## config.mk

```make
export PLATFORM = asap7
export DESIGN_NAME = uart_rx_frame
export DESIGN_NICKNAME = d
export VERILOG_FILES = /design/src/rtl/uart_rx_pkg.sv /design/src/rtl/uart_rx_sampler.sv /design/src/rtl/uart_rx_frame.sv
export SDC_FILE = /design/constraint.sdc
export NUM_CORES = 1
export LEC_CHECK = 0
export ABC_AREA = 1
export BUFFER_PORTS_ARGS = -buffer_cell BUFx4_ASAP7_75t_R
export CAP_MARGIN = 40
export CORE_UTILIZATION = 40
export CORNER = TC
export DETAILED_ROUTE_END_ITERATION = 10
export GPL_ROUTABILITY_DRIVEN = 0
export PLACE_DENSITY = 0.64
export SYNTH_ARGS = -nofsm -noshare
export SYNTH_HDL_FRONTEND = slang
export SYNTH_HIERARCHICAL = 1
export SYNTH_MINIMUM_KEEP_SIZE = 0
export SYNTH_SLANG_ARGS = --single-unit
```

## constraint.sdc

```tcl
# times in ps, capacitances in fF
create_clock -name CLK -period 400 [get_ports CLK]
set_input_delay 40 -clock CLK [delete_from_list [all_inputs] [get_ports CLK]]
set_output_delay 40 -clock CLK [all_outputs]
set_load 1 [all_outputs]
```

## src/rtl/uart_rx_pkg.sv

```systemverilog
// Shared definitions for the UART receive path.
// - rx_state_e   : frame FSM states.
// - SMP_OFS_*    : sample points relative to the middle of a bit period
//                  (three majority samples, then the resolve point).
// - PAR_EVEN/ODD : encodings of the PAR_TYP input.
package uart_rx_pkg;

   typedef enum logic [2:0] {
      IDLE,
      START,
      DATA,
      PARITY,
      STOP,
      DONE
   } rx_state_e;

   localparam int SMP_OFS_EARLY   = -1;
   localparam int SMP_OFS_MID     = 0;
   localparam int SMP_OFS_LATE    = 1;
   localparam int SMP_OFS_RESOLVE = 2;

   localparam logic PAR_EVEN = 1'b0;
   localparam logic PAR_ODD  = 1'b1;

endpackage

```

## src/rtl/uart_rx_sampler.sv

```systemverilog
// Bit-period counter and 3-sample majority voter.
// Ports:
//   clk_i, rst_ni  : clock, asynchronous active-low reset
//   en_i           : count while a frame is in progress; clears the counter otherwise
//   rx_i           : synchronized serial line
//   prescale_i     : oversampling ratio (cycles per bit)
//   bit_val_o      : majority of the three samples of the current bit
//   resolve_o      : one-cycle strobe when bit_val_o is valid for this bit
//   bit_end_o      : last cycle of the current bit period
module uart_rx_sampler
   import uart_rx_pkg::*;
#(
   parameter int PRESCALE_W = 6
) (
   input  logic                  clk_i,
   input  logic                  rst_ni,
   input  logic                  en_i,
   input  logic                  rx_i,
   input  logic [PRESCALE_W-1:0] prescale_i,
   output logic                  bit_val_o,
   output logic                  resolve_o,
   output logic                  bit_end_o
);

   logic [PRESCALE_W-1:0] edge_cnt_q, edge_cnt_d;
   logic [2:0]            smp_q, smp_d;
   logic [PRESCALE_W-1:0] half, last;

   assign half = prescale_i >> 1;
   assign last = prescale_i - PRESCALE_W'(1);

   // ">=" rather than "==" so an out-of-range count (illegal or changed
   // Prescale) still wraps instead of running away.
   assign bit_end_o = (edge_cnt_q >= last);
   assign resolve_o = en_i && (edge_cnt_q == half + PRESCALE_W'(SMP_OFS_RESOLVE));
   assign bit_val_o = (smp_q[0] & smp_q[1]) | (smp_q[0] & smp_q[2]) | (smp_q[1] & smp_q[2]);

   always_comb begin
      edge_cnt_d = edge_cnt_q;
      smp_d      = smp_q;
      if (!en_i) begin
         edge_cnt_d = '0;
      end else begin
         edge_cnt_d = bit_end_o ? '0 : edge_cnt_q + PRESCALE_W'(1);
         if (edge_cnt_q == half + PRESCALE_W'(SMP_OFS_EARLY)) smp_d[0] = rx_i;
         if (edge_cnt_q == half + PRESCALE_W'(SMP_OFS_MID))   smp_d[1] = rx_i;
         if (edge_cnt_q == half + PRESCALE_W'(SMP_OFS_LATE))  smp_d[2] = rx_i;
      end
   end

   always_ff @(posedge clk_i or negedge rst_ni) begin
      if (!rst_ni) begin
         edge_cnt_q <= '0;
         smp_q      <= '1;
      end else begin
         edge_cnt_q <= edge_cnt_d;
         smp_q      <= smp_d;
      end
   end

endmodule

```

## src/rtl/uart_rx_frame.sv

```systemverilog
// UART receiver: start detect, LSB-first data, optional parity, stop check.
// Ports:
//   CLK, RST    : oversampling clock, asynchronous active-low reset
//   RX_IN       : serial line (idle high, asynchronous to CLK)
//   PAR_EN      : parity bit follows the data bits
//   PAR_TYP     : 0 even, 1 odd parity
//   Prescale    : oversampling ratio (8, 16 or 32)
//   P_DATA      : last accepted byte
//   data_valid  : one-cycle pulse, frame accepted
//   par_err     : one-cycle pulse, parity mismatch
//   stp_err     : one-cycle pulse, stop bit sampled low
module uart_rx_frame
   import uart_rx_pkg::*;
#(
   parameter int DATA_WIDTH = 8,
   parameter int PRESCALE_W = 6
) (
   input  logic                  CLK,
   input  logic                  RST,
   input  logic                  RX_IN,
   input  logic                  PAR_EN,
   input  logic                  PAR_TYP,
   input  logic [PRESCALE_W-1:0] Prescale,
   output logic [DATA_WIDTH-1:0] P_DATA,
   output logic                  data_valid,
   output logic                  par_err,
   output logic                  stp_err
);

   localparam int BCW = $clog2(DATA_WIDTH + 1);

   rx_state_e             state_q, state_d;
   logic [1:0]            sync_q;
   logic [BCW-1:0]        bit_cnt_q, bit_cnt_d;
   logic [DATA_WIDTH-1:0] shift_q, shift_d;
   logic [DATA_WIDTH-1:0] p_data_q, p_data_d;
   logic                  par_bad_q, par_bad_d;
   logic                  dv_q, dv_d, pe_q, pe_d, se_q, se_d;
   logic                  rx_s, cnt_en, bit_val, resolve, bit_end;

   assign rx_s   = sync_q[1];
   assign cnt_en = (state_q != IDLE) && (state_q != DONE);

   uart_rx_sampler #(
      .PRESCALE_W (PRESCALE_W)
   ) u_sampler (
      .clk_i      (CLK),
      .rst_ni     (RST),
      .en_i       (cnt_en),
      .rx_i       (rx_s),
      .prescale_i (Prescale),
      .bit_val_o  (bit_val),
      .resolve_o  (resolve),
      .bit_end_o  (bit_end)
   );

   always_comb begin
      state_d   = state_q;
      bit_cnt_d = bit_cnt_q;
      shift_d   = shift_q;
      par_bad_d = par_bad_q;
      p_data_d  = p_data_q;
      dv_d      = 1'b0;
      pe_d      = 1'b0;
      se_d      = 1'b0;
      case (state_q)
         IDLE: begin
            bit_cnt_d = '0;
            par_bad_d = 1'b0;
            if (!rx_s) state_d = START;
         end
         START: begin
            if (resolve && bit_val) state_d = IDLE;   // glitch, not a start bit
            else if (bit_end)       state_d = DATA;
         end
         DATA: begin
            if (resolve) shift_d = {bit_val, shift_q[DATA_WIDTH-1:1]};
            if (bit_end) begin
               bit_cnt_d = bit_cnt_q + BCW'(1);
               if (bit_cnt_q == BCW'(DATA_WIDTH - 1)) state_d = PAR_EN ? PARITY : STOP;
            end
         end
         PARITY: begin
            if (resolve) par_bad_d = bit_val != ((^shift_q) ^ (PAR_TYP == PAR_ODD));
            if (bit_end) state_d = STOP;
         end
         STOP: begin
            // Finish at the stop-bit resolve point so a start bit that follows
            // immediately is still seen. bit_end is a fallback for Prescale
            // values whose resolve point is never reached.
            if (resolve || bit_end) begin
               state_d = DONE;
               se_d    = !bit_val;
               pe_d    = par_bad_q;
               if (bit_val && !par_bad_q) begin
                  dv_d     = 1'b1;
                  p_data_d = shift_q;
               end
            end
         end
         DONE:    state_d = IDLE;   // result pulses are visible during this cycle
         default: state_d = IDLE;
      endcase
   end

   always_ff @(posedge CLK or negedge RST) begin
      if (!RST) begin
         state_q   <= IDLE;
         sync_q    <= 2'b11;
         bit_cnt_q <= '0;
         shift_q   <= '0;
         par_bad_q <= 1'b0;
         p_data_q  <= '0;
         dv_q      <= 1'b0;
         pe_q      <= 1'b0;
         se_q      <= 1'b0;
      end else begin
         state_q   <= state_d;
         sync_q    <= {sync_q[0], RX_IN};
         bit_cnt_q <= bit_cnt_d;
         shift_q   <= shift_d;
         par_bad_q <= par_bad_d;
         p_data_q  <= p_data_d;
         dv_q      <= dv_d;
         pe_q      <= pe_d;
         se_q      <= se_d;
      end
   end

   assign P_DATA     = p_data_q;
   assign data_valid = dv_q;
   assign par_err    = pe_q;
   assign stp_err    = se_q;

endmodule

```

### Word-level counts from Yosys, hierarchy flattened

Cells that the tools add are included.

| word-level totals | value |
|---|---|
| flip-flop bits (word level) | 38 |
| input port bits | 11 |
| output and inout bits | 11 |
| word-level logic and storage cells | 86 |

| operators by class | value |
|---|---|
| $add $sub $neg | 6 |
| magnitude comparators | 1 |
| equal/unequal tests | 18 |
| muxes and demuxes | 22 |
| bitwise operators | 6 |
| reduce and logical (&&, ||, !) cells | 20 |

Operators with widths:

| operator | number |
|---|---|
| $mux 3 | 8 |
| $eq 6x6->1 | 3 |
| $pmux 3 s5 | 1 |
| $mux 6 | 2 |
| $ne 2x2->1 const B | 6 |
| $reduce_and 2->1 | 6 |
| $mux 1 | 8 |
| $pmux 4 s2 | 1 |
| $reduce_xor 8->1 | 1 |
| $add 5x1->6 const B | 1 |
| $add 5x2->6 const B | 1 |
| $add 5x6->6 const B | 1 |
| $add 6x1->6 const B | 1 |
| $eq 3x2->1 const B | 2 |
| $eq 6x5->1 | 1 |
| $ge 6x6->1 | 1 |
| $ne 3x3->1 const B | 2 |
| $reduce_and 6->1 | 1 |
| $sub 6x1->6 const B | 1 |
| $add 4x1->4 const B | 1 |
| $eq 4x3->1 const B | 1 |
| $logic_and 1x1->1 | 4 |
| $mux 4 | 1 |
| $reduce_bool 2->1 | 2 |
| other kinds (12) | 16 |

### Longest topological paths before layout

Gate-level depths: netlist of the first run.

| depth | value |
|---|---|
| word-level depth | 7 |
| gate-level depth with buffers | 17 |
| depth with buffers taken out | 15 |

### Hierarchy

Netlist of the first run, hierarchy kept.

By module, submodules not included:

| module | times used | cells an instance | area an instance (µm²) | seq. area each (µm²) |
|---|---|---|---|---|
| uart_rx_frame | 1 | 165 | 23.926 | 10.993 |
| uart_rx_sampler | 1 | 149 | 18.152 | 3.412 |

### Least setup slack after synthesis of the first run

No wires, ideal clock.

| timing path | value |
|---|---|
| path kind | reg-to-reg |
| start point | reg state_q[1] |
| end point | reg p_data_q[5] (netlist: P_DATA[5]) |
| library setup time | 18.7 ps |
| arrival | 409.4 ps |
| required time | 381.3 ps |
| path slack | -28.1 ps |
| stages on the path, launching flop included | 16 |
| buffers on the path | 2 |
| clock period less this slack | 428.1 ps |
| cells stage by stage | DFFASRHQNx1 NAND2x2 NOR2x1 INVx1 OA21x2 AND4x1 AND5x1 BUFx6f NOR2x2 OR3x2 INVx3 AND2x6 INVx8 BUFx12f NOR2x1 AO21x2 |

| on the way | value |
|---|---|
| word-level cells in the longest chain between the ends | 5 |
| elaborated cells on any way between the ends | 7 |
| classes of those cells | 2 x eq/ne; 5 x reduce/logical |

RTL lines:

| element | RTL line | RTL |
|---|---|---|
| start, declared | uart_rx_frame.sv:32 | `rx_state_e state_q, state_d;` |
| start signal, assigned | uart_rx_frame.sv:118 | `state_q <= state_d;` |
| $ne 3x3->1 or $reduce_bool 3->1 (tied branches) | uart_rx_frame.sv:42 | `assign cnt_en = (state_q != IDLE) && (state_q != DONE);` |
| $logic_and 1x1->1 * | uart_rx_frame.sv:42 |  |
| named net cnt_en | uart_rx_frame.sv:39 | `logic rx_s, cnt_en, bit_val, resolve, bit_end;` |
| $logic_and 1x1->1 * | uart_rx_sampler.sv:35 | `assign resolve_o = en_i && (edge_cnt_q == half + PRESCALE_W'(SMP_OFS_RESOLVE));` |
| named net resolve | uart_rx_frame.sv:39 |  |
| $logic_or 1x1->1 * | uart_rx_frame.sv:91 | `if (resolve \|\| bit_end) begin` |
| $reduce_and 3->1 (no source line) * | n/a |  |
| end signal, assigned | uart_rx_frame.sv:123 | `p_data_q <= p_data_d;` |
| end, declared | uart_rx_frame.sv:36 | `logic [DATA_WIDTH-1:0] p_data_q, p_data_d;` |

Mark *: on every way through the listed nets, which the timed path passes. The rest lies on a longest branch.
A chain may end at the register's enable or synchronous reset.

### Worst setup path in the final report of the first run

| timing path | value |
|---|---|
| start point | reg state_q[1] |
| end point | reg p_data_q[1] (netlist: P_DATA[1]) |

Same word-level chain as after synthesis.

==> flow_metrics.py, run 1 <==
metrics = {
    "outcome": {
        "status": "complete, no violations",
    },
    "sta": {
        "rsz0062_at_grt": "no",
        "slew_headroom": 0.6182,
        "whs_ps": 4.620,
        "skew_ps": 5.617,
        "hold_viol_final": 0,
        "max_freq_ghz": 2.636,
        "min_period_ps": 379.4,
        "worst_slack_ps": 20.58,
        "post-route-period-util": 0.9485,
        "worst_slew_pin_slew_ps": 122.2,
        "drv_slew": 0,
        "setup_violations": 0,
    },
    "clock_tree": {
        "numCtsBuffers": 5,
        "clk_latency_ps": 54,
        "cts_tree": "done",
        "clock-root-buffer": "BUFx2",
        "htree_levels": 2,
        "clk_path_buf_depth": 2,
        "cts.sinks": 38,
        "clk_pin_slew_ps": 39,
    },
    "final_layout": {
        "synthToLayoutAreaGrowth_pct": 15.73,
        "final_common_cell": "INVx1",
        "nets": 395,
        "final.fill_count": 533,
        "final_cell_mix": "INVx1, DFFASRHQNx1, TIEHIx1",
        "drive_gt1_frac": 0.2857,
        "n_antenna_cell": 0,
    },
    "min_path": {
        "hp-start": "RX_IN",
        "hold_class": "primary input to flop",
    },
    "die": {
        "core-area_um2": 102.0,
        "die_height_um": 12.26,
        "ioPinCount": 22,
        "dieWidth_um": 12.26,
        "dieArea_um2": 150.2,
        "rows": 37,
        "initial_utilization": 0.4127,
    },
    "placed_design": {
        "portBuffers": 21,
        "pre_cts_slack_ps": 14.89,
        "place_hpwl_um": 531.1,
    },
    "routing": {
        "wl_um": 650,
        "drt-initial-drc-count": 45,
        "first_pass_iters": 2,
        "drc": 0,
        "routed_via_density": 5.815,
        "wl_per_cell_um": 1.416,
        "final_antenna_net_count": 0,
        "num_vias": 2669,
    },
    "worst_setup_path": {
        "path_class": "flop to flop",
        "rr_startpoint": "state_q[1]",
        "startpoint": "state_q[1]",
        "arrival_ps": 419,
        "crit_required_ps": 439,
        "critPathLaunchType": "flop",
        "worstSetupEndpointType": "flop",
        "cp_max_fo": 15,
    },
    "power": {
        "p_clk_frac": 0.089,
        "peakVddDrop_uv": 4041,
        "power_density_nw_per_um2": 13130,
        "p_switching_mw": 0.2777,
        "p_leak_nw": 35.00,
        "power.share.switching": 0.4342,
        "seqPwrFrac": 0.287,
        "intPower_mw": 0.3618,
        "comb_power_share": 0.624,
    },
    "synth": {
        "netlist-cell-type-count": 42,
        "yosysWarningCount": 33,
        "ys_seq_elements": 38,
        "synth_area_um2": 42.08,
        "synth_area_per_cell_um2": 0.1340,
        "synth_cells": 314,
        "yosysSeqAreaShare": 0.3423,
    },
    "flow_run": {
        "cap_violations": 0,
    },
    "global_routing": {
        "grt_pass1_vias": 2536,
        "grtUsageTotal": 0.05566,
        "grt_pass1_wl_mm": 1.106,
        "grt_max_degree": 39,
        "grt_remaining_overflow": 0,
    },
}
## critical path, stage by stage (launching register included)
cell	delay, ps
DFFASRHQNx1	76
BUFx3	31
NAND2x1	18
OA21x2	26
AND4x1	31
AND5x2	41
NOR2x2	16
OR3x2	44
INVx3	11
AND2x6	26
INVx8	13
NOR2x1	11
AO21x1	17
## timing repair
item,CTS,global route
hold endpoints to repair,28,0
gates resized for setup,0,1
setup buffers,0,1
setup endpoints to repair,0,7
hold buffers,2,0
## flip-flops by register name, summed over array words and instances, names as in the netlist
| register | flops |
|---|---|
| shift_q | 8 |
| u_sampler/edge_cnt_q | 6 |
| u_sampler/smp_q | 3 |
| P_DATA | 8 |
| data_valid | 1 |
| par_bad_q | 1 |
| sync_q | 2 |
| par_err | 1 |
| stp_err | 1 |
| state_q | 3 |
| bit_cnt_q | 4 |
## logic make-up (layout without fill, tap and decap cells)
logic type               after synthesis  in the layout  synth area share
other                                  2             38          0.002079
adder cells (fa/ha/maj)                1              1          0.003119
AND/OR/NAND/NOR                      119            119            0.2872
flip-flops                            38             38            0.3423
XOR/XNOR                              22             22           0.08420
buffers and inverters                 60             95           0.09390
AO/OA/AOI/OAI                         72             72            0.1871
## path summary, 6_finish.rpt
kind | depth (start not counted) | end | slack (ps)
max | 12 | P_DATA[1] | 21
min | 2 | sync_q[0] | 5
max reg2reg | 12 | P_DATA[1] | 21
min reg2reg | 1 | sync_q[1] | 45
max in group asynchronous | 2 | sync_q[0] | 327
min in group asynchronous | 2 | P_DATA[0] | 7
## power by group through the flow
stage	Combinational, mW	Sequential, mW	Clock (mW)
after floorplan	0.345	0.180	0
after global placement	0.395	0.187	0
after detailed placement	0.397	0.188	0
after CTS	0.399	0.184	0.0585
after global routing	0.422	0.187	0.0618
final	0.399	0.183	0.0570
## cell usage after synthesis, drive strengths merged
cell	number	share of area
BUF	11	0.040
NAND2	37	0.082
AO31	1	0.0055
OAI21	18	0.050
XOR2	15	0.057
AND2	15	0.035
NOR2	37	0.080
AND4	2	0.0049
TIEHI	2	0.0021
MAJ	1	0.0031
AND5	1	0.0028
OR2	4	0.0083
XNOR2	7	0.027
OR3	5	0.011
OAI22	1	0.0035
INV	49	0.054
NAND3	7	0.030
OA21	5	0.012
AO22	3	0.0094
AOI21	17	0.047
DFFASRHQN	38	0.34
AOI22	2	0.0069
NOR3	4	0.018
OR5	1	0.0028
OR4	1	0.0024
AND3	5	0.010
AO21	25	0.053
## metal layers
metal	vias to the layer above	routed length, um	GRT usage
M7	-	0	0
M6	0	0	0
M5	0	16	0.01575
M4	16	25	0.01096
M3	69	323	0.1117
M2	1494	283	0.1330
M1	1090	-	-
## final cells by class
type,instances,area (um2),share of cell area
repair buffers,38,3.601,0.07395
tie cells,38,1.662,0.03413
clock inverters,3,0.2479,0.005090
inverters,49,2.274,0.04671
multi-input cells,214,23.98,0.4925
flip-flops and latches,38,14.41,0.2958
clock buffers,5,0.3645,0.007485
well taps,74,2.158,0.04431
## through the flow
stage                       util  setup TNS [ps]  area [um2]  instances  power (mW)
after floorplan                -          -109.2       43.83        350      0.5246
after global placement    0.4676               0       47.68        448      0.5826
after detailed placement  0.4676               0       47.68        448      0.5846
after CTS                 0.4750               0       48.43        458      0.6416
after global routing      0.4776               0       48.70        459      0.6703
final                     0.4776               0       48.70        459      0.6395
Power figures use the tool's default switching activity.
==> run 2: changes to the inputs <==
--- a/config.mk
+++ b/config.mk
@@ -13,6 +13,7 @@
 export DETAILED_ROUTE_END_ITERATION = 10
 export GPL_ROUTABILITY_DRIVEN = 0
 export PLACE_DENSITY = 0.64
+export RECOVER_POWER = 25
 export SYNTH_ARGS = -nofsm -noshare
 export SYNTH_HDL_FRONTEND = slang
 export SYNTH_HIERARCHICAL = 1
==> flow_metrics.py, run 2 (synthesis results as in run 1) <==
metrics = {
    "worst_setup_path": {
        "cp_cell_sequence": "BUFx3, NAND2x1, OA21x2, AND4x1, AND5x2, NOR2x2, OR3x2, INVx3, AND2x6, INVx8, NOR2x1, AO21x1",
        "cp_max_fo": 15,
        "path_class": "flop to flop",
        "worst-path-stages": 12,
        "max_stage_delay_ps": 76,
        "slowest_stage": "DFFASRHQNx1",
        "startpoint": "state_q[1]",
        "arrival_ps": 419,
        "critPathLaunchType": "flop",
        "critical_path.top_delay_family": "simple AND/OR/NAND/NOR gates",
        "crit_required_ps": 439,
        "path_buf_inv": 3,
        "rr_worst_depth": 12,
        "worstSetupEndpointType": "flop",
        "rr_startpoint": "state_q[1]",
    },
    "power": {
        "p_leak_nw": 34.94,
        "peakVddDrop_uv": 4041,
        "p_total_mw": 0.6394,
        "power_density_nw_per_um2": 13140,
    },
    "sta": {
        "drv_slew": 0,
        "setup_violations": 0,
        "worst_slew_pin_slew_ps": 177.0,
        "worst_slack_ps": 20.58,
        "min_period_ps": 379.4,
        "hold_viol_final": 0,
        "post-route-period-util": 0.9485,
        "skew_ps": 5.617,
        "max_freq_ghz": 2.636,
        "rsz0062_at_grt": "no",
        "slew_headroom": 0.4468,
    },
    "clock_tree": {
        "clk_latency_ps": 54,
        "htree_levels": 2,
        "clock-root-buffer": "BUFx2",
        "cts_tree": "done",
        "cts.sinks": 38,
        "numCtsBuffers": 5,
        "clk_pin_slew_ps": 39,
        "clk_path_buf_depth": 2,
    },
    "placed_design": {
        "pre_cts_slack_ps": 14.89,
        "portBuffers": 21,
        "dp_cells": 448,
        "place_hpwl_um": 531.1,
    },
    "routing": {
        "drt-initial-drc-count": 45,
        "wl_m2_um": 283,
        "final_antenna_net_count": 0,
        "wl_m3_um": 323,
        "top_layer": "M5",
        "drc": 0,
        "routed_via_density": 5.815,
        "wl_per_cell_um": 1.416,
        "first_pass_iters": 2,
        "m4_length_um": 25,
        "wl_um": 650,
        "num_vias": 2669,
    },
    "min_path": {
        "hold_class": "primary input to flop",
        "holdPathStages": 2,
        "hp-start": "RX_IN",
    },
    "final_layout": {
        "utilization": 0.4773,
        "n_antenna_cell": 0,
        "fin_cells": 459,
        "final_common_cell": "INVx1",
        "final_cell_mix": "INVx1, DFFASRHQNx1, TIEHIx1",
        "nets": 395,
        "drive_gt1_frac": 0.2857,
        "synthToLayoutAreaGrowth_pct": 15.66,
    },
    "outcome": {
        "status": "complete, no violations",
    },
    "global_routing": {
        "grt_max_degree": 39,
        "grt_remaining_overflow": 0,
        "grt_pass1_wl_mm": 1.106,
        "grt_pass1_vias": 2536,
        "grtUsageTotal": 0.05566,
    },
    "die": {
        "dieArea_um2": 150.2,
        "dieWidth_um": 12.26,
        "die_height_um": 12.26,
        "rows": 37,
        "core-area_um2": 102.0,
        "initial_utilization": 0.4127,
        "ioPinCount": 22,
    },
    "flow_run": {
        "cap_violations": 0,
    },
}
[run 2: cell count changes in the layout (fill, tap and decap cells not counted)]
cell and delta:
BUFx2 +1, BUFx4 -1
[run 2: power breakdown]
| group | switching, mW | leakage (nW) | total, mW | internal, mW |
|---|---|---|---|---|
| clock network | 0.0405 | 0.622 | 0.0570 | 0.0165 |
| logic | 0.200 | 28.2 | 0.399 | 0.199 |
| registers | 0.0375 | 6.16 | 0.183 | 0.146 |
| total | 0.278 | 34.9 | 0.639 | 0.362 |
[run 2: routing by layer]
| metal | GRT usage | up-vias |
|---|---|---|
| M1 | - | 1090 |
| M2 | 0.1330 | 1494 |
| M3 | 0.1117 | 69 |
| M4 | 0.01096 | 16 |
| M5 | 0.01575 | 0 |
| M6 | 0 | 0 |
| M7 | 0 | - |
[run 2: layout make-up]
class | instances | area [um2]
fillers | 533 | 53.29
tie cells | 38 | 1.662
repair buffers | 38 | 3.572
clock buffers | 5 | 0.3645
clock inverters | 3 | 0.2479
flip-flops and latches | 38 | 14.41
multi-input cells | 214 | 23.98
well taps | 74 | 2.158
inverters | 49 | 2.274
[run 2: final timing paths]
check	endpoint	slack, ps
max in group asynchronous	sync_q[0]	288
worst min register to register	sync_q[1]	45
min in group asynchronous	P_DATA[0]	25
worst max register to register	P_DATA[1]	21
worst min-delay path	sync_q[0]	5
worst max-delay path	P_DATA[1]	21
[run 2: what timing repair did]
action	in CTS	in global routing
gates resized for setup	0	1
hold buffers	2	0
endpoints found under the setup margin	0	7
setup buffers	0	1
endpoints found under the hold margin	28	0
[run 2: stage by stage]
step	hold slack (ps)	instance area (um2)	TNS, ps
after CTS	2.795	48.43	0
after floorplan	13.33	43.83	-109.2
after detailed placement	47.76	47.68	0
after global placement	47.20	47.68	0
final	4.620	48.67	0
after global routing	1.062	48.67	0
[run 2: worst reg2reg max path, stage by stage, from the launching register on]
cell         delay, ps
DFFASRHQNx1         76
BUFx3               31
NAND2x1             18
OA21x2              27
AND4x1              31
AND5x2              41
NOR2x2              17
OR3x2               44
INVx3               11
AND2x6              26
INVx8               13
NOR2x1              13
AO21x1              17
==> run 3: changes to the inputs <==
--- a/config.mk
+++ b/config.mk
@@ -14,6 +14,7 @@
 export GPL_ROUTABILITY_DRIVEN = 0
 export PLACE_DENSITY = 0.64
 export RECOVER_POWER = 25
+export REMOVE_ABC_BUFFERS = 1
 export SYNTH_ARGS = -nofsm -noshare
 export SYNTH_HDL_FRONTEND = slang
 export SYNTH_HIERARCHICAL = 1
==> flow_metrics.py, run 3 (synthesis results as in run 1) <==
metrics = {
    "sta": {
        "drv_slew": 0,
        "skew_ps": 4.985,
        "max_freq_ghz": 2.619,
        "worst_slew_pin_slew_ps": 179.1,
        "hold_viol_final": 0,
        "rsz0062_at_grt": "no",
        "post-route-period-util": 0.9546,
        "slew_headroom": 0.4405,
        "setup_violations": 0,
        "whs_ps": 5.864,
        "worst_slack_ps": 18.14,
        "min_period_ps": 381.9,
    },
    "outcome": {
        "status": "complete, no violations",
    },
    "worst_setup_path": {
        "critPathLaunchType": "flop",
        "cp_max_fo": 15,
        "arrival_ps": 420,
        "worstSetupEndpointType": "flop",
        "ff2ff_setup_slack_ps": 18,
        "cp_cell_sequence": "BUFx3, INVx1, NAND2x1, OA21x2, AND4x1, AND5x2, NOR2x2, OR3x2, INVx3, AND2x6, INVx8, NOR2x1, AO21x1",
        "path_class": "flop to flop",
        "critical_path.top_delay_family": "simple AND/OR/NAND/NOR gates",
        "rr_startpoint": "state_q[0]",
        "crit_required_ps": 438,
        "path_buf_inv": 4,
        "rr_worst_depth": 13,
        "rr_endpoint": "P_DATA[3]",
        "slowest_stage": "DFFASRHQNx1",
        "max_stage_delay_ps": 74,
    },
    "placed_design": {
        "place_hpwl_um": 526.9,
        "portBuffers": 21,
        "dp_cells": 446,
        "pre_cts_slack_ps": 12.42,
    },
    "die": {
        "initial_utilization": 0.4127,
        "die_height_um": 12.26,
        "ioPinCount": 22,
        "rows": 37,
        "dieArea_um2": 150.2,
        "dieWidth_um": 12.26,
        "core-area_um2": 102.0,
    },
    "power": {
        "p_total_mw": 0.6507,
        "power_density_nw_per_um2": 13400,
        "p_leak_nw": 34.81,
        "peakVddDrop_uv": 4152,
    },
    "global_routing": {
        "grt_use_m4": 0.01470,
        "grtUsageTotal": 0.05676,
        "grt_use_m2": 0.1276,
        "grt_remaining_overflow": 0,
        "top_usage_layer": "M2",
        "use_m3": 0.1190,
        "grt_max_degree": 39,
        "grt_pass1_wl_mm": 1.123,
        "grt_pass1_vias": 2535,
    },
    "final_layout": {
        "multi_input_area_um2": 23.81,
        "seq_area_um2": 14.41,
        "final_common_cell": "INVx1",
        "n_antenna_cell": 0,
        "synthToLayoutAreaGrowth_pct": 15.38,
        "final.fill_count": 559,
        "drive_gt1_frac": 0.2742,
        "nets": 393,
        "final_cell_mix": "INVx1, DFFASRHQNx1, TIEHIx1",
        "fin_cells": 457,
    },
    "routing": {
        "wl_um": 660,
        "drt-initial-drc-count": 68,
        "routed_via_density": 5.751,
        "first_pass_iters": 4,
        "wl_per_cell_um": 1.444,
        "final_antenna_net_count": 0,
        "drc": 0,
        "num_vias": 2628,
    },
    "flow_run": {
        "cap_violations": 0,
    },
    "clock_tree": {
        "htree_levels": 2,
        "clk_latency_ps": 53,
        "clk_pin_slew_ps": 36,
        "clock-root-buffer": "BUFx2",
        "cts.sinks": 38,
        "clk_path_buf_depth": 2,
        "numCtsBuffers": 5,
        "cts_tree": "done",
    },
    "min_path": {
        "holdPathStages": 2,
        "hold_class": "primary input to flop",
        "hp-start": "RX_IN",
        "whs_endpoint": "sync_q[0]",
    },
}
run 3: metrics by stage:
stage / TNS, ps / instance area, um2 / utilization
final: 0 / 48.55 / 0.4762
after CTS: 0 / 48.32 / 0.4739
after global placement: 0 / 47.33 / 0.4642
after detailed placement: 0 / 47.33 / 0.4642
after floorplan: -358.0 / 41.98 / -
after global routing: 0 / 48.55 / 0.4762
run 3: how the worst max path moves through the flow:
stage,from,endpoint,slack [ps],cells after the start
5_1_grt,state_q[0],P_DATA[3],6,13
6_report,state_q[0],P_DATA[3],18,13
4_1_cts,state_q[0],P_DATA[4],9,13
3_3_place_gp,Prescale[4],P_DATA[5],19,13
3_5_place_dp,state_q[0],P_DATA[3],12,13
2_1_floorplan,state_q[0],P_DATA[5],-39,13
run 3: area by class of cell:
cell class | instances | share of cell area
clock buffer | 7 | 0.01592
clock inverter | 1 | 0.001502
inverter | 49 | 0.04685
multi-input combinational | 214 | 0.4904
sequential | 38 | 0.2967
tap | 74 | 0.04444
tie | 38 | 0.03423
timing repair buffer | 36 | 0.06997
run 3: where the power goes:
group / switching [mW] / internal, mW / total (mW) / leakage (nW)
registers: 0.0370 / 0.146 / 0.183 / 6.16
clock network: 0.0376 / 0.0347 / 0.0723 / 1.03
logic: 0.198 / 0.197 / 0.395 / 27.6
run 3: layer usage:
| metal | share of wire | wire, um |
|---|---|---|
| M4 | 0.053 | 35 |
| M7 | 0 | 0 |
| M3 | 0.50 | 330 |
| M5 | 0.021 | 14 |
| M2 | 0.42 | 280 |
| M6 | 0 | 0 |
run 3: timing repair:
item                                   CTS  global route
setup endpoints to repair                0             7
endpoints found under the hold margin   30             0
gates resized for setup                  0             1
hold buffers                             2             0
setup buffers                            0             1
